--- src/rtl/data_mem_resp.sv ---
// data_mem_resp: single-outstanding data memory responder.
// A request handshake captures the command, a programmable wait of RD_LAT
// cycles models the array access time, and the response is held until the
// initiator takes it. Word addresses at or above DEPTH return an error.
// Optional build macro: DMEM_RESET_INIT_EN -- when defined, reset loads
// mem[i] = i; when undefined, reset leaves the array contents alone.
//
// state    | meaning
// ---------+----------------------------------------------------------
// S_IDLE   | ready for a new request (req_ready_o high when out of reset)
// S_ACCESS | request captured, wait counter running toward the access edge
// S_RESP   | response valid, held until rsp_ready_i
module data_mem_resp #(
  parameter int DEPTH  = 32,
  parameter int RD_LAT = 2
) (
  input  logic       clk_i,
  input  logic       rst_i,
  input  logic       req_valid_i,
  output logic       req_ready_o,
  input  logic       req_we_i,
  input  logic [4:0] req_addr_i,
  input  logic [7:0] req_wdata_i,
  output logic       rsp_valid_o,
  input  logic       rsp_ready_i,
  output logic [7:0] rsp_rdata_o,
  output logic       rsp_err_o,
  output logic       busy_o
);

  localparam int AW = (DEPTH > 1) ? $clog2(DEPTH) : 1;

  typedef enum logic [1:0] {
    S_IDLE   = 2'd0,
    S_ACCESS = 2'd1,
    S_RESP   = 2'd2
  } state_e;

  state_e         state_q, state_d;
  logic [3:0]     cnt_q, cnt_d;
  logic           we_q, we_d;
  logic [4:0]     addr_q, addr_d;
  logic [7:0]     wdata_q, wdata_d;
  logic [7:0]     rdata_q, rdata_d;
  logic           err_q, err_d;
  logic           access_fire;
  logic           in_range;
  logic           mem_we;
  logic [7:0]     mem_rd;
  logic [AW-1:0]  mem_idx;
  logic [7:0]     mem_q [DEPTH];

  assign in_range = ({1'b0, addr_q} < 6'(DEPTH));
  assign mem_idx  = addr_q[AW-1:0];
  // Writes only happen on the access edge of an in-range store, never in reset.
  assign mem_we   = access_fire && we_q && in_range && !rst_i;

  // Array read port; out-of-range addresses never index the array.
  always_comb begin
    mem_rd = 8'h00;
    if (in_range) begin
      mem_rd = mem_q[mem_idx];
    end
  end

  // Next-state and response-capture logic.
  always_comb begin
    state_d     = state_q;
    cnt_d       = cnt_q;
    we_d        = we_q;
    addr_d      = addr_q;
    wdata_d     = wdata_q;
    rdata_d     = rdata_q;
    err_d       = err_q;
    access_fire = 1'b0;
    case (state_q)
      S_IDLE: begin
        if (req_valid_i) begin
          state_d = S_ACCESS;
          cnt_d   = 4'(RD_LAT - 1);
          we_d    = req_we_i;
          addr_d  = req_addr_i;
          wdata_d = req_wdata_i;
        end
      end
      S_ACCESS: begin
        if (cnt_q == 4'd0) begin
          access_fire = 1'b1;
          state_d     = S_RESP;
          err_d       = !in_range;
          rdata_d     = (!we_q && in_range) ? mem_rd : 8'h00;
        end else begin
          cnt_d = cnt_q - 4'd1;
        end
      end
      S_RESP: begin
        // Completion edge: no accept here, so back-to-back spacing is RD_LAT+2.
        if (rsp_ready_i) begin
          state_d = S_IDLE;
          rdata_d = 8'h00;
          err_d   = 1'b0;
        end
      end
      default: state_d = S_IDLE;
    endcase
  end

  // Control and response registers with asynchronous reset.
  always_ff @(posedge clk_i or posedge rst_i) begin
    if (rst_i) begin
      state_q <= S_IDLE;
      cnt_q   <= 4'd0;
      we_q    <= 1'b0;
      addr_q  <= 5'd0;
      wdata_q <= 8'h00;
      rdata_q <= 8'h00;
      err_q   <= 1'b0;
    end else begin
      state_q <= state_d;
      cnt_q   <= cnt_d;
      we_q    <= we_d;
      addr_q  <= addr_d;
      wdata_q <= wdata_d;
      rdata_q <= rdata_d;
      err_q   <= err_d;
    end
  end

`ifdef DMEM_RESET_INIT_EN
  // Storage array, preloaded with its own word index on reset.
  always_ff @(posedge clk_i or posedge rst_i) begin
    if (rst_i) begin
      for (int i = 0; i < DEPTH; i++) begin
        mem_q[i] <= 8'(i);
      end
    end else if (mem_we) begin
      mem_q[mem_idx] <= wdata_q;
    end
  end
`else
  // Storage array; contents survive reset and are undefined at power-up.
  always_ff @(posedge clk_i) begin
    if (mem_we) begin
      mem_q[mem_idx] <= wdata_q;
    end
  end
`endif

  assign req_ready_o = (state_q == S_IDLE) && !rst_i;
  assign rsp_valid_o = (state_q == S_RESP);
  assign rsp_rdata_o = rdata_q;
  assign rsp_err_o   = err_q;
  assign busy_o      = (state_q != S_IDLE);

endmodule

--- config.mk ---
export PLATFORM = asap7
export DESIGN_NAME = data_mem_resp
export DESIGN_NICKNAME = d
export VERILOG_FILES = /design/src/rtl/data_mem_resp.sv
export SDC_FILE = /design/constraint.sdc
export NUM_CORES = 1
export LEC_CHECK = 0
export BUFFER_PORTS_ARGS = -buffer_cell BUFx2_ASAP7_75t_R
export CELL_PAD_IN_SITES_DETAIL_PLACEMENT = 1
export CELL_PAD_IN_SITES_GLOBAL_PLACEMENT = 2
export CORE_UTILIZATION = 32
export CORNER = TC
export CTS_CLUSTER_SIZE = 20
export DETAILED_ROUTE_END_ITERATION = 12
export HOLD_SLACK_MARGIN = 15.0
export PLACE_DENSITY = 0.63
export SLEW_MARGIN = 20
export SYNTH_ARGS = -nofsm -noshare
export SYNTH_HDL_FRONTEND = slang
export SYNTH_SLANG_ARGS = --single-unit
--- constraint.sdc ---
# times in ps, capacitances in fF
create_clock -name clk_i -period 350 [get_ports clk_i]
set_clock_uncertainty 15 [all_clocks]
set_input_delay 70 -clock clk_i [delete_from_list [all_inputs] [get_ports clk_i]]
set_output_delay 70 -clock clk_i [all_outputs]
set_load 1 [all_outputs]
* Word-level counts from Yosys, hierarchy flattened
Memories as Yosys holds them, arrays and structs flattened.
Index checks and enable logic that the tools add are counted.
W data, S select, Z words.
** Cells by class
- Equality and inequality tests :: 6
- Mux-type cells :: 18
- Add/sub/neg operators :: 1
- Reduce and logical (&&, ||, !) cells :: 13
** Operators with widths (number)
- $mux W8 :: 3
- $pmux W8 S2 :: 1
- $reduce_and A3 Y1 :: 3
- $mux W4 :: 2
- $pmux W4 S2 :: 1
- $mux W1 :: 6
- $mux W2 :: 3
- $ne A2 B2 Y1 const B :: 3
- $pmux W2 S3 :: 1
- $reduce_bool A2 Y1 :: 3
- $logic_not A4 Y1 :: 1
- $sub A4 B1 Y4 const B :: 1
- $logic_and A1 B1 Y1 :: 3
- $eq A2 B1 Y1 const B :: 1
- $eq A2 B2 Y1 const B :: 1
- $logic_not A2 Y1 :: 1
- $ne A2 B1 Y1 const B :: 1
- $pmux W1 S2 :: 1
- $reduce_and A2 Y1 :: 1
- $logic_not A1 Y1 :: 1
** Word-level totals
- Register bits :: 29
- Bits in writable memories :: 256
- Input port bits :: 18
- Memories kept :: 1
** Memories
- mem_q :: words 32, bits a word 8, rd ports 1, clocked after memory_dff 0, write ports 1, line 51 : logic [7:0] mem_q [DEPTH];

* Logic depth before layout (Yosys ltp)
Gate-level depths: netlist of run 1.
- Depth in word-level cells :: 7
- Mapped depth :: 10
- Mapped depth without buffers :: 6

* Least setup slack after synthesis of run 1
No wires, ideal clock.
- Kind :: register to register
- Start :: register cnt_q[2]
- End :: memory mem_q[17][0]
- Arrival time :: 292.8 ps
- Path slack :: 24.7 ps
- Cell stages (with the launch flop) :: 9
- Clock period less this slack :: 325.3 ps
- Path buffers :: 3
- Required time :: 317.5 ps
- Path through :: DFFASRHQNx1 > AND4x1 > AND3x4 > AND4x1 > BUFx6f > BUFx12f > AND2x4 > BUFx12f > OA21x2
** On the way
- Longest elaborated chain between the ends :: 7
** Ends and longest elaborated chain
- from (decl) :: line 40 : logic [3:0] cnt_q, cnt_d;
- from (signal assigned) :: line 120 : cnt_q <= cnt_d;
- $logic_not A4 Y1 :: line 87 : if (cnt_q == 4'd0) begin
- $mux W1 :: line 87
- $mux W1 :: line 76 : case (state_q)
- $logic_and A1 B1 Y1 (2 in series) :: line 56 : assign mem_we = access_fire && we_q && in_range && !rst_i;
- $mux W1 :: line 143 : if (mem_we) begin
- $mux W1 (implied by the code) :: line 144 : mem_q[mem_idx] <= wdata_q;
- to (decl) :: line 51
Every way passes these cells.

* Worst setup path in the final report of run 1
- Start :: register cnt_q[2]
- End :: memory mem_q[27][7]
Same word-level chain as after synthesis.

==> impl_metrics.env, run 1 <==
export IMPL_die_area_um2=724
export IMPL_yosysWarnings=1
export IMPL_fmax_mhz=2830
export IMPL_final_nets=1573
export IMPL_power_density_nw_per_um2=17300
export IMPL_tns_ps=-6.36
export IMPL_min_period_ps=354
export IMPL_placementRows=91
export IMPL_status="finished, violations left"
export IMPL_worstReg2RegEnd="mem_q[27][7]$_DFFE_PP_"
export IMPL_gp_congestion=0.560
export IMPL_vias=13300
export IMPL_static_leakage_power_nw=210
export IMPL_reg2reg_slack_ps=-4
export IMPL_h_tree_depth=1
export IMPL_power_mw=3.68
export IMPL_insertion_delay_ps=92
export IMPL_max_slew_margin_pct=65.0
export IMPL_crit_family="simple AND/OR/NAND/NOR gates"
export IMPL_yosysMostFrequentCell="DFFHQNx1"
export IMPL_regArea_um2=85.3
export IMPL_path_buf_inv=1
export IMPL_ys_types=29
export IMPL_required_ps=407
export IMPL_diodes=0
export IMPL_min_from="req_wdata_i[5]"
export IMPL_ant_nets=0
export IMPL_ys_seq_area_share_pct=43.0
export IMPL_ys_top_cells_by_area="DFFHQNx1 38%, NAND2x1 11%, AOI21x1 10%"
export IMPL_die_x_um=26.9
export IMPL_wl_m2_um=2260
export IMPL_cpMostUsedCell="AND4x1"
export IMPL_async_reset_ff_share_pct=9.86
export IMPL_tightestPinTransition_ps=112
export IMPL_grt_max_degree=64
export IMPL_criticalPathCategory="reg -> reg"
export IMPL_cpPeakStageDelay_ps=63
export IMPL_critPathArrivalTime_ps=411
export IMPL_maxSlewViolCount=0
export IMPL_hold_viol=0
export IMPL_synth_area_um2=198
export IMPL_drt_pass1_iterations=4
export IMPL_ios=30
export IMPL_fin_crit_sh_pct=101
export IMPL_cts_sinks=284
export IMPL_wl_m3_um=2490
export IMPL_ys_seq_elements=284
export IMPL_multiInputGateArea_um2=96.4
export IMPL_r2r_start="cnt_q[2]$_DFFE_PP0P_"
export IMPL_syn_avg_cell_area_um2=0.132
export IMPL_cts_root_buf="BUFx8"
export IMPL_area_growth_pct=6.94
export IMPL_synthTopCellsByCount="256 x DFFHQNx1, 245 x NAND2x1, 174 x AOI21x1"
export IMPL_gr_usage_all_layers_pct=8.27
export IMPL_portBuffers=28
export IMPL_hpwl_um=3500
export IMPL_yosysTopAreaCellShare_pct=37.6
export IMPL_path_cells="AND4x1 > AND3x4 > AND4x1 > BUFx3 > AND2x2 > OA21x2"
export IMPL_drive_above_1_share_pct=31.4
export IMPL_violations="negative setup slack"
export IMPL_rsz0062_at_grt="true"
export IMPL_core_area_um2=610
export IMPL_drt_initial_drc_count=303
export IMPL_whs_endpoint="wdata_q[5]$_DFFE_PP0P_"
export IMPL_vias_per_cell=7.61
export IMPL_syn_inst=1503
export IMPL_grt_pass1_vias=12100
export IMPL_cts_tree="built"
export IMPL_wl_per_cell_um=2.90
export IMPL_drc_errors=0
export IMPL_grt_pass1_wl_um=7420
export IMPL_cp_slowest_cell="DFFASRHQNx1"
export IMPL_n_fill_cell=3385
export IMPL_cts_reportedPaths_clkPinSlew_ps=19
export IMPL_vdd_drop_max_mv=4.73
export IMPL_hold_path_depth=4
export IMPL_ff2ff_path_depth=6
export IMPL_cts_buffers=18
export IMPL_clock_path_buffers=3
export IMPL_setup_worst_path_start_class="flip-flop"
export IMPL_wl_m4_um=243
export IMPL_totalWireLength_um=5050
export IMPL_start_util_pct=32.5
export IMPL_setup_viol=3
export IMPL_grt_overflow_total=0
export IMPL_hold_path_class="in -> reg"
export IMPL_synth_top_area_cell="DFFHQNx1"
export IMPL_crit_path_end_kind="flip-flop"
export IMPL_maxCapViolations=0
export IMPL_critPathMaxFanout=16
export IMPL_worst_slack_ps=-3.91
export IMPL_fp_dieH_um=26.9
export IMPL_ys_flop_type="DFFHQNx1"
through the flow:
| step | cell area (um^2) | std cells | worst slack (ps) | hold slack, ps | utilization [%] |
|---|---|---|---|---|---|
| 6_report | 212 | 1745 | -3.91 | 20.0 | 34.8 |
| 5_1_grt | 212 | 1745 | -7.57 | 16.5 | 34.8 |
| 4_1_cts | 212 | 1745 | 0.0486 | 16.2 | 34.7 |
| 3_5_place_dp | 203 | 1687 | 0.955 | 38.2 | 33.3 |
| 3_3_place_gp | 203 | 1687 | 1.63 | 37.5 | 33.3 |
| 2_1_floorplan | 200 | 1530 | 24.7 | 36.5 | - |
worst register-to-register path: cells and delay by family (launching register included):
family	cells	stage delay (ps)
AO/OA/AOI/OAI	1	33
flip-flops	1	63
buffers and inverters	1	42
AND/OR/NAND/NOR	4	183
layout make-up:
class / instances / share of cell area [%]
inverters: 149 / 3.12
repair buffers: 116 / 5.02
multi-input cells: 956 / 45.5
clock buffers: 27 / 3.06
repair inverters: 1 / 0.0412
clock inverters: 1 / 0.0344
flip-flops and latches: 284 / 40.2
tie cells: 29 / 0.598
well taps: 182 / 2.50
kinds of logic after synthesis:
logic type,after synthesis,synth area share [%]
other,2,0.0441
AO/OA/AOI/OAI,414,23.6
AND/OR/NAND/NOR,542,25.0
flip-flops,284,43.0
buffers and inverters,261,8.46
power by group:
part | total (mW) | internal [mW] | switching, mW
logic | 1.47 | 0.575 | 0.891
clock network | 0.729 | 0.380 | 0.349
registers | 1.49 | 1.36 | 0.128
total | 3.68 | 2.31 | 1.37
how the worst max path moves through the flow:
stage	from	endpoint	slack, ps	depth (start not counted)
global placement	addr_q[1]$_DFFE_PP0P_	rsp_rdata_o[0]$_DFFE_PP0P_	2	6
CTS	addr_q[4]$_DFFE_PP0P_	rsp_rdata_o[6]$_DFFE_PP0P_	0.05	6
detailed placement	addr_q[1]$_DFFE_PP0P_	rsp_rdata_o[0]$_DFFE_PP0P_	1	6
global route	cnt_q[2]$_DFFE_PP0P_	mem_q[27][7]$_DFFE_PP_	-8	6
finish	cnt_q[2]$_DFFE_PP0P_	mem_q[27][7]$_DFFE_PP_	-4	6
floorplan	cnt_q[2]$_DFFE_PP0P_	mem_q[17][0]$_DFFE_PP_	25	8
flip-flops by register name, summed over array words and instances, names as in the netlist:
name,count
state_q,2
wdata_q,8
rsp_rdata_o,8
we_q,1
mem_q,256
addr_q,5
cnt_q,4
what timing repair did:
action / 4_1_cts / 5_1_grt
setup buffers: 3 / 0
gates cloned: 1 / 0
pin swaps: 0 / 1
hold endpoints to repair: 43 / 0
hold buffers: 26 / 0
endpoints found under the setup margin: 8 / 11
gates resized for setup: 4 / 8
placed cells by master, fill, tap and decap left out:
master	count
OA21x2	101
BUFx8	3
AO32x1	8
BUFx4f	5
TIELOx1	1
OR4x1	40
NAND2x2	11
AND3x1	116
INVx2	2
INVx1	146
OA211x2	128
DFFHQNx1	256
INVx3	1
NAND2x1	244
AO21x1	3
AND2x4	10
AND3x4	1
DFFASRHQNx1	28
BUFx2	56
OR3x1	8
AND4x2	4
BUFx4	1
BUFx6f	18
BUFx3	42
AND2x2	83
AND3x2	4
INVx4	1
AND4x1	14
BUFx16f	16
TIEHIx1	28
AOI21x1	174
BUFx10	2
NOR2x1	6
INVx6	1
OR2x2	1
per-layer routing:
layer  GRT usage [%]  share of wire (%)  vias to the layer above
M4              1.39                4.8                       43
M2              20.6                 45                     7705
M7                 0                  0                        -
M6                 0                  0                        0
M5             0.968                1.1                        0
M1                 -                  -                     5130
M3              17.0                 49                      405
No activity file was read; power rests on OpenSTA's default activity.
==> run 2, diff against run 1 <==
--- a/config.mk
+++ b/config.mk
@@ -5,15 +5,15 @@
 export SDC_FILE = /design/constraint.sdc
 export NUM_CORES = 1
 export LEC_CHECK = 0
-export BUFFER_PORTS_ARGS = -buffer_cell BUFx2_ASAP7_75t_R
 export CELL_PAD_IN_SITES_DETAIL_PLACEMENT = 1
 export CELL_PAD_IN_SITES_GLOBAL_PLACEMENT = 2
 export CORE_UTILIZATION = 32
 export CORNER = TC
 export CTS_CLUSTER_SIZE = 20
 export DETAILED_ROUTE_END_ITERATION = 12
+export DONT_BUFFER_PORTS = 1
 export HOLD_SLACK_MARGIN = 15.0
-export PLACE_DENSITY = 0.63
+export PLACE_DENSITY = 0.62
 export SLEW_MARGIN = 20
 export SYNTH_ARGS = -nofsm -noshare
 export SYNTH_HDL_FRONTEND = slang
==> run 2 against run 1 <==
Against the previous run:
- sequential share of layout area fell by 1.1 points
- the run now ends clean
- flip-flop and latch count unchanged
- worst hold slack better by 5.6 ps
- combinational power grew 12%
- non-clock buffer count increased by 27
- largest cell class unchanged
- critical endpoint is now rsp_rdata_o[2]$_DFFE_PP0P_
- die area did not move
==> impl_metrics.env, run 2 (synthesized netlist as in run 1, its figures left out) <==
export IMPL_wl_m3_um=2630
export IMPL_core_area_um2=610
export IMPL_hpwl_um=3560
export IMPL_totalWireLength_um=5380
export IMPL_portBuffers=0
export IMPL_clock_path_buffers=3
export IMPL_min_period_ps=349
export IMPL_n_fill_cell=3429
export IMPL_path_buf_inv=3
export IMPL_maxSlewViolCount=0
export IMPL_drc_errors=0
export IMPL_criticalPathCategory="reg -> reg"
export IMPL_wl_m2_um=2350
export IMPL_final_area_um2=218
export IMPL_crit_path_end_kind="flip-flop"
export IMPL_grt_overflow_total=0
export IMPL_fmax_mhz=2870
export IMPL_die_x_um=26.9
export IMPL_diodes=0
export IMPL_fin_crit_sh_pct=99.7
export IMPL_regArea_um2=85.3
export IMPL_grt_pass1_wl_um=7500
export IMPL_r2r_start="addr_q[1]$_DFFE_PP0P_"
export IMPL_static_leakage_power_nw=219
export IMPL_cpPeakStageDelay_ps=78
export IMPL_cts_root_buf="BUFx8"
export IMPL_gr_usage_all_layers_pct=8.40
export IMPL_crit_family="simple AND/OR/NAND/NOR gates"
export IMPL_start_util_pct=32.5
export IMPL_utilization_pct=35.7
export IMPL_final_common_cell="DFFHQNx1"
export IMPL_maxCapViolations=0
export IMPL_path_cells="BUFx6f > INVx8 > BUFx12f > NAND2x1 > OA211x2 > OR4x1 > OR4x1 > AO32x1"
export IMPL_rsz0062_at_grt="true"
export IMPL_required_ps=417
export IMPL_fin_cells=1779
export IMPL_cts_reportedPaths_clkPinSlew_ps=16
export IMPL_post_place_ws_ps=-10.2
export IMPL_area_growth_pct=9.95
export IMPL_hold_ws_ps=25.5
export IMPL_drive_above_1_share_pct=32.9
export IMPL_die_area_um2=724
export IMPL_worst_slack_ps=0.964
export IMPL_cpMostUsedCell="OR4x1"
export IMPL_setup_viol=0
export IMPL_cts_buffers=19
export IMPL_grt_max_degree=48
export IMPL_largest_reg_flops=256
export IMPL_vias_per_cell=7.68
export IMPL_vdd_drop_max_mv=5.51
export IMPL_hold_viol=0
export IMPL_grt_pass1_vias=12100
export IMPL_max_slew_margin_pct=39.3
export IMPL_final_nets=1604
export IMPL_tightestPinTransition_ps=194
export IMPL_crit_start="addr_q[1]$_DFFE_PP0P_"
export IMPL_hold_path_class="in -> reg"
export IMPL_h_tree_depth=1
export IMPL_status="complete, no violations"
export IMPL_critPathArrivalTime_ps=416
export IMPL_setup_worst_path_start_class="flip-flop"
export IMPL_drt_pass1_iterations=4
export IMPL_place_area_um2=201
export IMPL_drt_initial_drc_count=302
export IMPL_power_density_nw_per_um2=17900
export IMPL_dp_cells=1662
export IMPL_vias=13700
export IMPL_gp_congestion=0.585
export IMPL_critPathMaxFanout=8
export IMPL_cts_sinks=284
export IMPL_ant_nets=0
export IMPL_regMostFlops="mem_q"
export IMPL_ios=30
export IMPL_wl_m4_um=309
export IMPL_multiInputGateArea_um2=96.9
export IMPL_wl_per_cell_um=3.02
export IMPL_cp_slowest_cell="DFFASRHQNx1"
export IMPL_placementRows=91
export IMPL_cts_tree="built"
export IMPL_final_cell_mix="256 x DFFHQNx1, 240 x NAND2x1, 174 x AOI21x1"
export IMPL_fp_dieH_um=26.9
export IMPL_insertion_delay_ps=92
export IMPL_min_from="rsp_ready_i"
## run 2: changes by cell type in the layout (fill, tap and decap cells not counted), sizes merged
cell,previous run,this run
BUF,143,171
INV,151,156
CKINVDC,0,1
## run 2: path summary, 6_finish.rpt
| kind | to | slack, ps | cells past startpoint |
|---|---|---|---|
| max | rsp_rdata_o[2]$_DFFE_PP0P_ | 1 | 8 |
| min | state_q[1]$_DFFE_PP0P_ | 26 | 5 |
| max reg2reg | rsp_rdata_o[2]$_DFFE_PP0P_ | 1 | 8 |
| min reg2reg | mem_q[4][0]$_DFFE_PP_ | 38 | 1 |
| max in group asynchronous | wdata_q[4]$_DFFE_PP0P_ | 256 | 5 |
| min in group asynchronous | addr_q[1]$_DFFE_PP0P_ | 28 | 5 |
## run 2: tightest hold or removal path, delay by kind of cell
family,cells,cell delay (ps)
buffers and inverters,4,58
AOI/OAI and AO/OA,1,19
## run 2: timing repair
action,CTS,global route
hold buffers,59,0
cloned,2,16
setup buffers,4,4
pin swaps,5,22
endpoints found under the hold margin,39,0
endpoints found under the setup margin,44,63
gates resized for setup,4,49
## run 2: cell type report
type / count / area share (%)
Clock buffer: 28 / 3.05
Clock inverter: 4 / 0.307
Inverter: 149 / 3.06
Multi-Input combinational cell: 956 / 44.4
Sequential cell: 284 / 39.1
Tap cell: 182 / 2.43
Tie cell: 29 / 0.581
Timing Repair Buffer: 143 / 6.86
Timing Repair inverter: 4 / 0.214
## run 2: metrics by stage
step / power [mW] / setup TNS (ps)
3_5_place_dp: 2.96 / -130
4_1_cts: 3.78 / -2.35
5_1_grt: 4.03 / -21.7
3_3_place_gp: 2.96 / -50.6
2_1_floorplan: 2.72 / 0
6_report: 3.90 / 0
## run 2: power by group
part | switching, mW | internal [mW] | leakage, nW
Combinational | 0.955 | 0.691 | 148
Sequential | 0.134 | 1.36 | 59.9
Clock | 0.363 | 0.400 | 10.8
Total | 1.45 | 2.45 | 219
## run 2: per-layer routing
| layer | part of all wire (%) | vias to the layer above | GRT usage [%] |
|---|---|---|---|
| M1 | - | 5195 | - |
| M2 | 44 | 7968 | 20.5 |
| M3 | 49 | 455 | 17.4 |
| M4 | 5.7 | 48 | 1.50 |
| M5 | 1.5 | 2 | 1.12 |
| M6 | 0 | 2 | 0 |
| M7 | 0.037 | - | 0 |
==> run 3, diff against run 2 <==
--- a/config.mk
+++ b/config.mk
@@ -9,9 +9,11 @@
 export CELL_PAD_IN_SITES_GLOBAL_PLACEMENT = 2
 export CORE_UTILIZATION = 32
 export CORNER = TC
+export CTS_BUF_LIST = BUFx2_ASAP7_75t_R BUFx4_ASAP7_75t_R BUFx8_ASAP7_75t_R
 export CTS_CLUSTER_SIZE = 20
 export DETAILED_ROUTE_END_ITERATION = 12
 export DONT_BUFFER_PORTS = 1
+export GPL_TIMING_DRIVEN = 0
 export HOLD_SLACK_MARGIN = 15.0
 export PLACE_DENSITY = 0.62
 export SLEW_MARGIN = 20
==> run 3 against run 2 <==
Against the previous run:
- the flow now finishes with violations (negative setup slack)
- global-route usage up 2.3 points
- register-to-register slack worse by 7 ps
- combinational power up 12%
- critical path depth up 1
- core utilization up 0.98 points
- via count up 7.5%
- flip-flop and latch count unchanged
- maximum frequency down 1.9%
- sequential power about the same
- largest cell class unchanged
- highest routed layer is now M5
==> impl_metrics.env, run 3 (synthesized netlist as in run 1, its figures left out) <==
export IMPL_final_cell_mix="256 x DFFHQNx1, 244 x NAND2x1, 174 x AOI21x1"
export IMPL_die_area_um2=724
export IMPL_final_common_cell="DFFHQNx1"
export IMPL_gr_usage_all_layers_pct=10.7
export IMPL_status="finished, violations left"
export IMPL_required_ps=412
export IMPL_min_period_ps=356
export IMPL_vias_per_cell=7.90
export IMPL_static_leakage_power_nw=228
export IMPL_final_nets=1671
export IMPL_grt_max_degree=29
export IMPL_drive_above_1_share_pct=36.5
export IMPL_placementRows=91
export IMPL_rsz0062_at_grt="true"
export IMPL_dp_cells=1712
export IMPL_clock_path_buffers=3
export IMPL_cts_sinks=284
export IMPL_switching_share_pct=38.5
export IMPL_ant_nets=0
export IMPL_vdd_drop_max_mv=4.29
export IMPL_fmax_mhz=2810
export IMPL_cts_reportedPaths_clkPinSlew_ps=16
export IMPL_gp_congestion=0.605
export IMPL_totalWireLength_um=6690
export IMPL_setup_viol=7
export IMPL_power_switching_mw=1.61
export IMPL_power_internal_mw=2.57
export IMPL_worst_slack_ps=-5.84
export IMPL_clkPwrFrac_pct=20.7
export IMPL_grt_pass1_vias=12900
export IMPL_min_from="req_wdata_i[2]"
export IMPL_area_growth_pct=13.0
export IMPL_hpwl_um=4740
export IMPL_fin_cells=1862
export IMPL_ios=30
export IMPL_power_density_nw_per_um2=18600
export IMPL_grt_overflow_total=0
export IMPL_cts_buffers=38
export IMPL_largest_reg_flops=256
export IMPL_crit_path_end_kind="flip-flop"
export IMPL_hold_path_class="in -> reg"
export IMPL_diodes=0
export IMPL_insertion_delay_ps=86
export IMPL_fin_crit_sh_pct=102
export IMPL_core_area_um2=610
export IMPL_hold_viol=0
export IMPL_utilization_pct=36.7
export IMPL_die_x_um=26.9
export IMPL_portBuffers=0
export IMPL_grt_pass1_wl_um=9000
export IMPL_max_slew_margin_pct=65.3
export IMPL_p_comb_share_pct=44.0
export IMPL_seqPwrFrac_pct=35.3
export IMPL_hold_ws_ps=26.3
export IMPL_critPathMaxFanout=8
export IMPL_r2r_start="addr_q[1]$_DFFE_PP0P_"
export IMPL_tightestPinTransition_ps=111
export IMPL_drt_pass1_iterations=4
export IMPL_crit_start="addr_q[1]$_DFFE_PP0P_"
export IMPL_violations="negative setup slack"
export IMPL_drt_initial_drc_count=246
export IMPL_maxSlewViolCount=0
export IMPL_final_area_um2=224
export IMPL_setup_worst_path_start_class="flip-flop"
export IMPL_criticalPathCategory="reg -> reg"
export IMPL_regMostFlops="mem_q"
export IMPL_place_area_um2=205
export IMPL_cts_tree="built"
export IMPL_start_util_pct=32.5
export IMPL_vias=14700
export IMPL_fp_dieH_um=26.9
export IMPL_critPathArrivalTime_ps=418
export IMPL_drc_errors=0
export IMPL_wl_per_cell_um=3.59
export IMPL_maxCapViolations=0
export IMPL_h_tree_depth=2
export IMPL_cts_root_buf="BUFx8"
export IMPL_n_fill_cell=3475
==> run 3: changes by cell type in the layout (fill, tap and decap cells not counted), moves of 6 or more <==
cell,before,now
BUFx12f,9,15
BUFx16f,17,0
BUFx2,64,124
BUFx3,47,39
BUFx8,3,47
INVx2,1,7
==> run 3: repair_timing <==
action | in CTS | in global routing
resized for setup | 38 | 40
hold buffers | 48 | 4
pin swaps | 16 | 17
setup buffers | 10 | 11
endpoints found under the hold margin | 52 | 8
cloned | 0 | 8
endpoints found under the setup margin | 163 | 162
==> run 3: final timing paths <==
kind	depth (start not counted)	slack [ps]	to
hold / removal	4	26	wdata_q[2]$_DFFE_PP0P_
max in group asynchronous	7	197	addr_q[1]$_DFFE_PP0P_
setup / recovery	9	-6	rsp_rdata_o[4]$_DFFE_PP0P_
setup reg to reg	9	-6	rsp_rdata_o[4]$_DFFE_PP0P_
hold reg to reg	1	38	mem_q[8][2]$_DFFE_PP_
min in group asynchronous	5	35	rsp_rdata_o[0]$_DFFE_PP0P_
==> run 3: layout make-up <==
cell class / instances / area, um^2 / area share [%]
well taps: 182 / 5.31 / 2.37
tie cells: 29 / 1.27 / 0.566
clock buffers: 60 / 9.17 / 4.09
repair buffers: 83 / 7.46 / 3.33
inverters: 149 / 6.60 / 2.95
flip-flops and latches: 284 / 85.3 / 38.0
multi-input cells: 956 / 96.7 / 43.1
clock inverters: 7 / 0.423 / 0.189
plain buffers: 112 / 12.0 / 5.35
==> run 3: layer usage <==
metal  GRT usage, %  wire (um)  share of wire (%)
M7                0          0                  0
M6                0          0                  0
M5             2.42        152                2.3
M4             2.45        471                7.0
M3             21.5       3230                 48
M2             25.6       2830                 42
==> run 3: power groups by stage <==
stage               sequential [mW]  combinational, mW  clock [mW]
finish                         1.47               1.84       0.864
global route                   1.49               1.89       0.910
CTS                            1.48               1.74       0.875
detailed placement             1.51               1.64           0
global placement               1.51               1.64           0
floorplan                      1.50               1.22           0
==> run 3: worst max-delay path: stages (launching register included) <==
cell and delay, ps:
DFFASRHQNx1 60, BUFx6f 26, INVx6 11, BUFx12f 23
BUFx12f 21, NAND2x1 12, OA211x2 39, OR4x1 45
OR4x1 46, AO32x1 33
==> run 3: metrics by stage <==
stage / setup slack (ps) / setup TNS [ps] / power, mW
3_5_place_dp: -25.7 / -1809 / 3.15
5_1_grt: -10.4 / -64.5 / 4.29
2_1_floorplan: 24.7 / 0 / 2.72
6_report: -5.84 / -28.7 / 4.18
3_3_place_gp: -25.2 / -1560 / 3.15
4_1_cts: -0.799 / -1.35 / 4.09
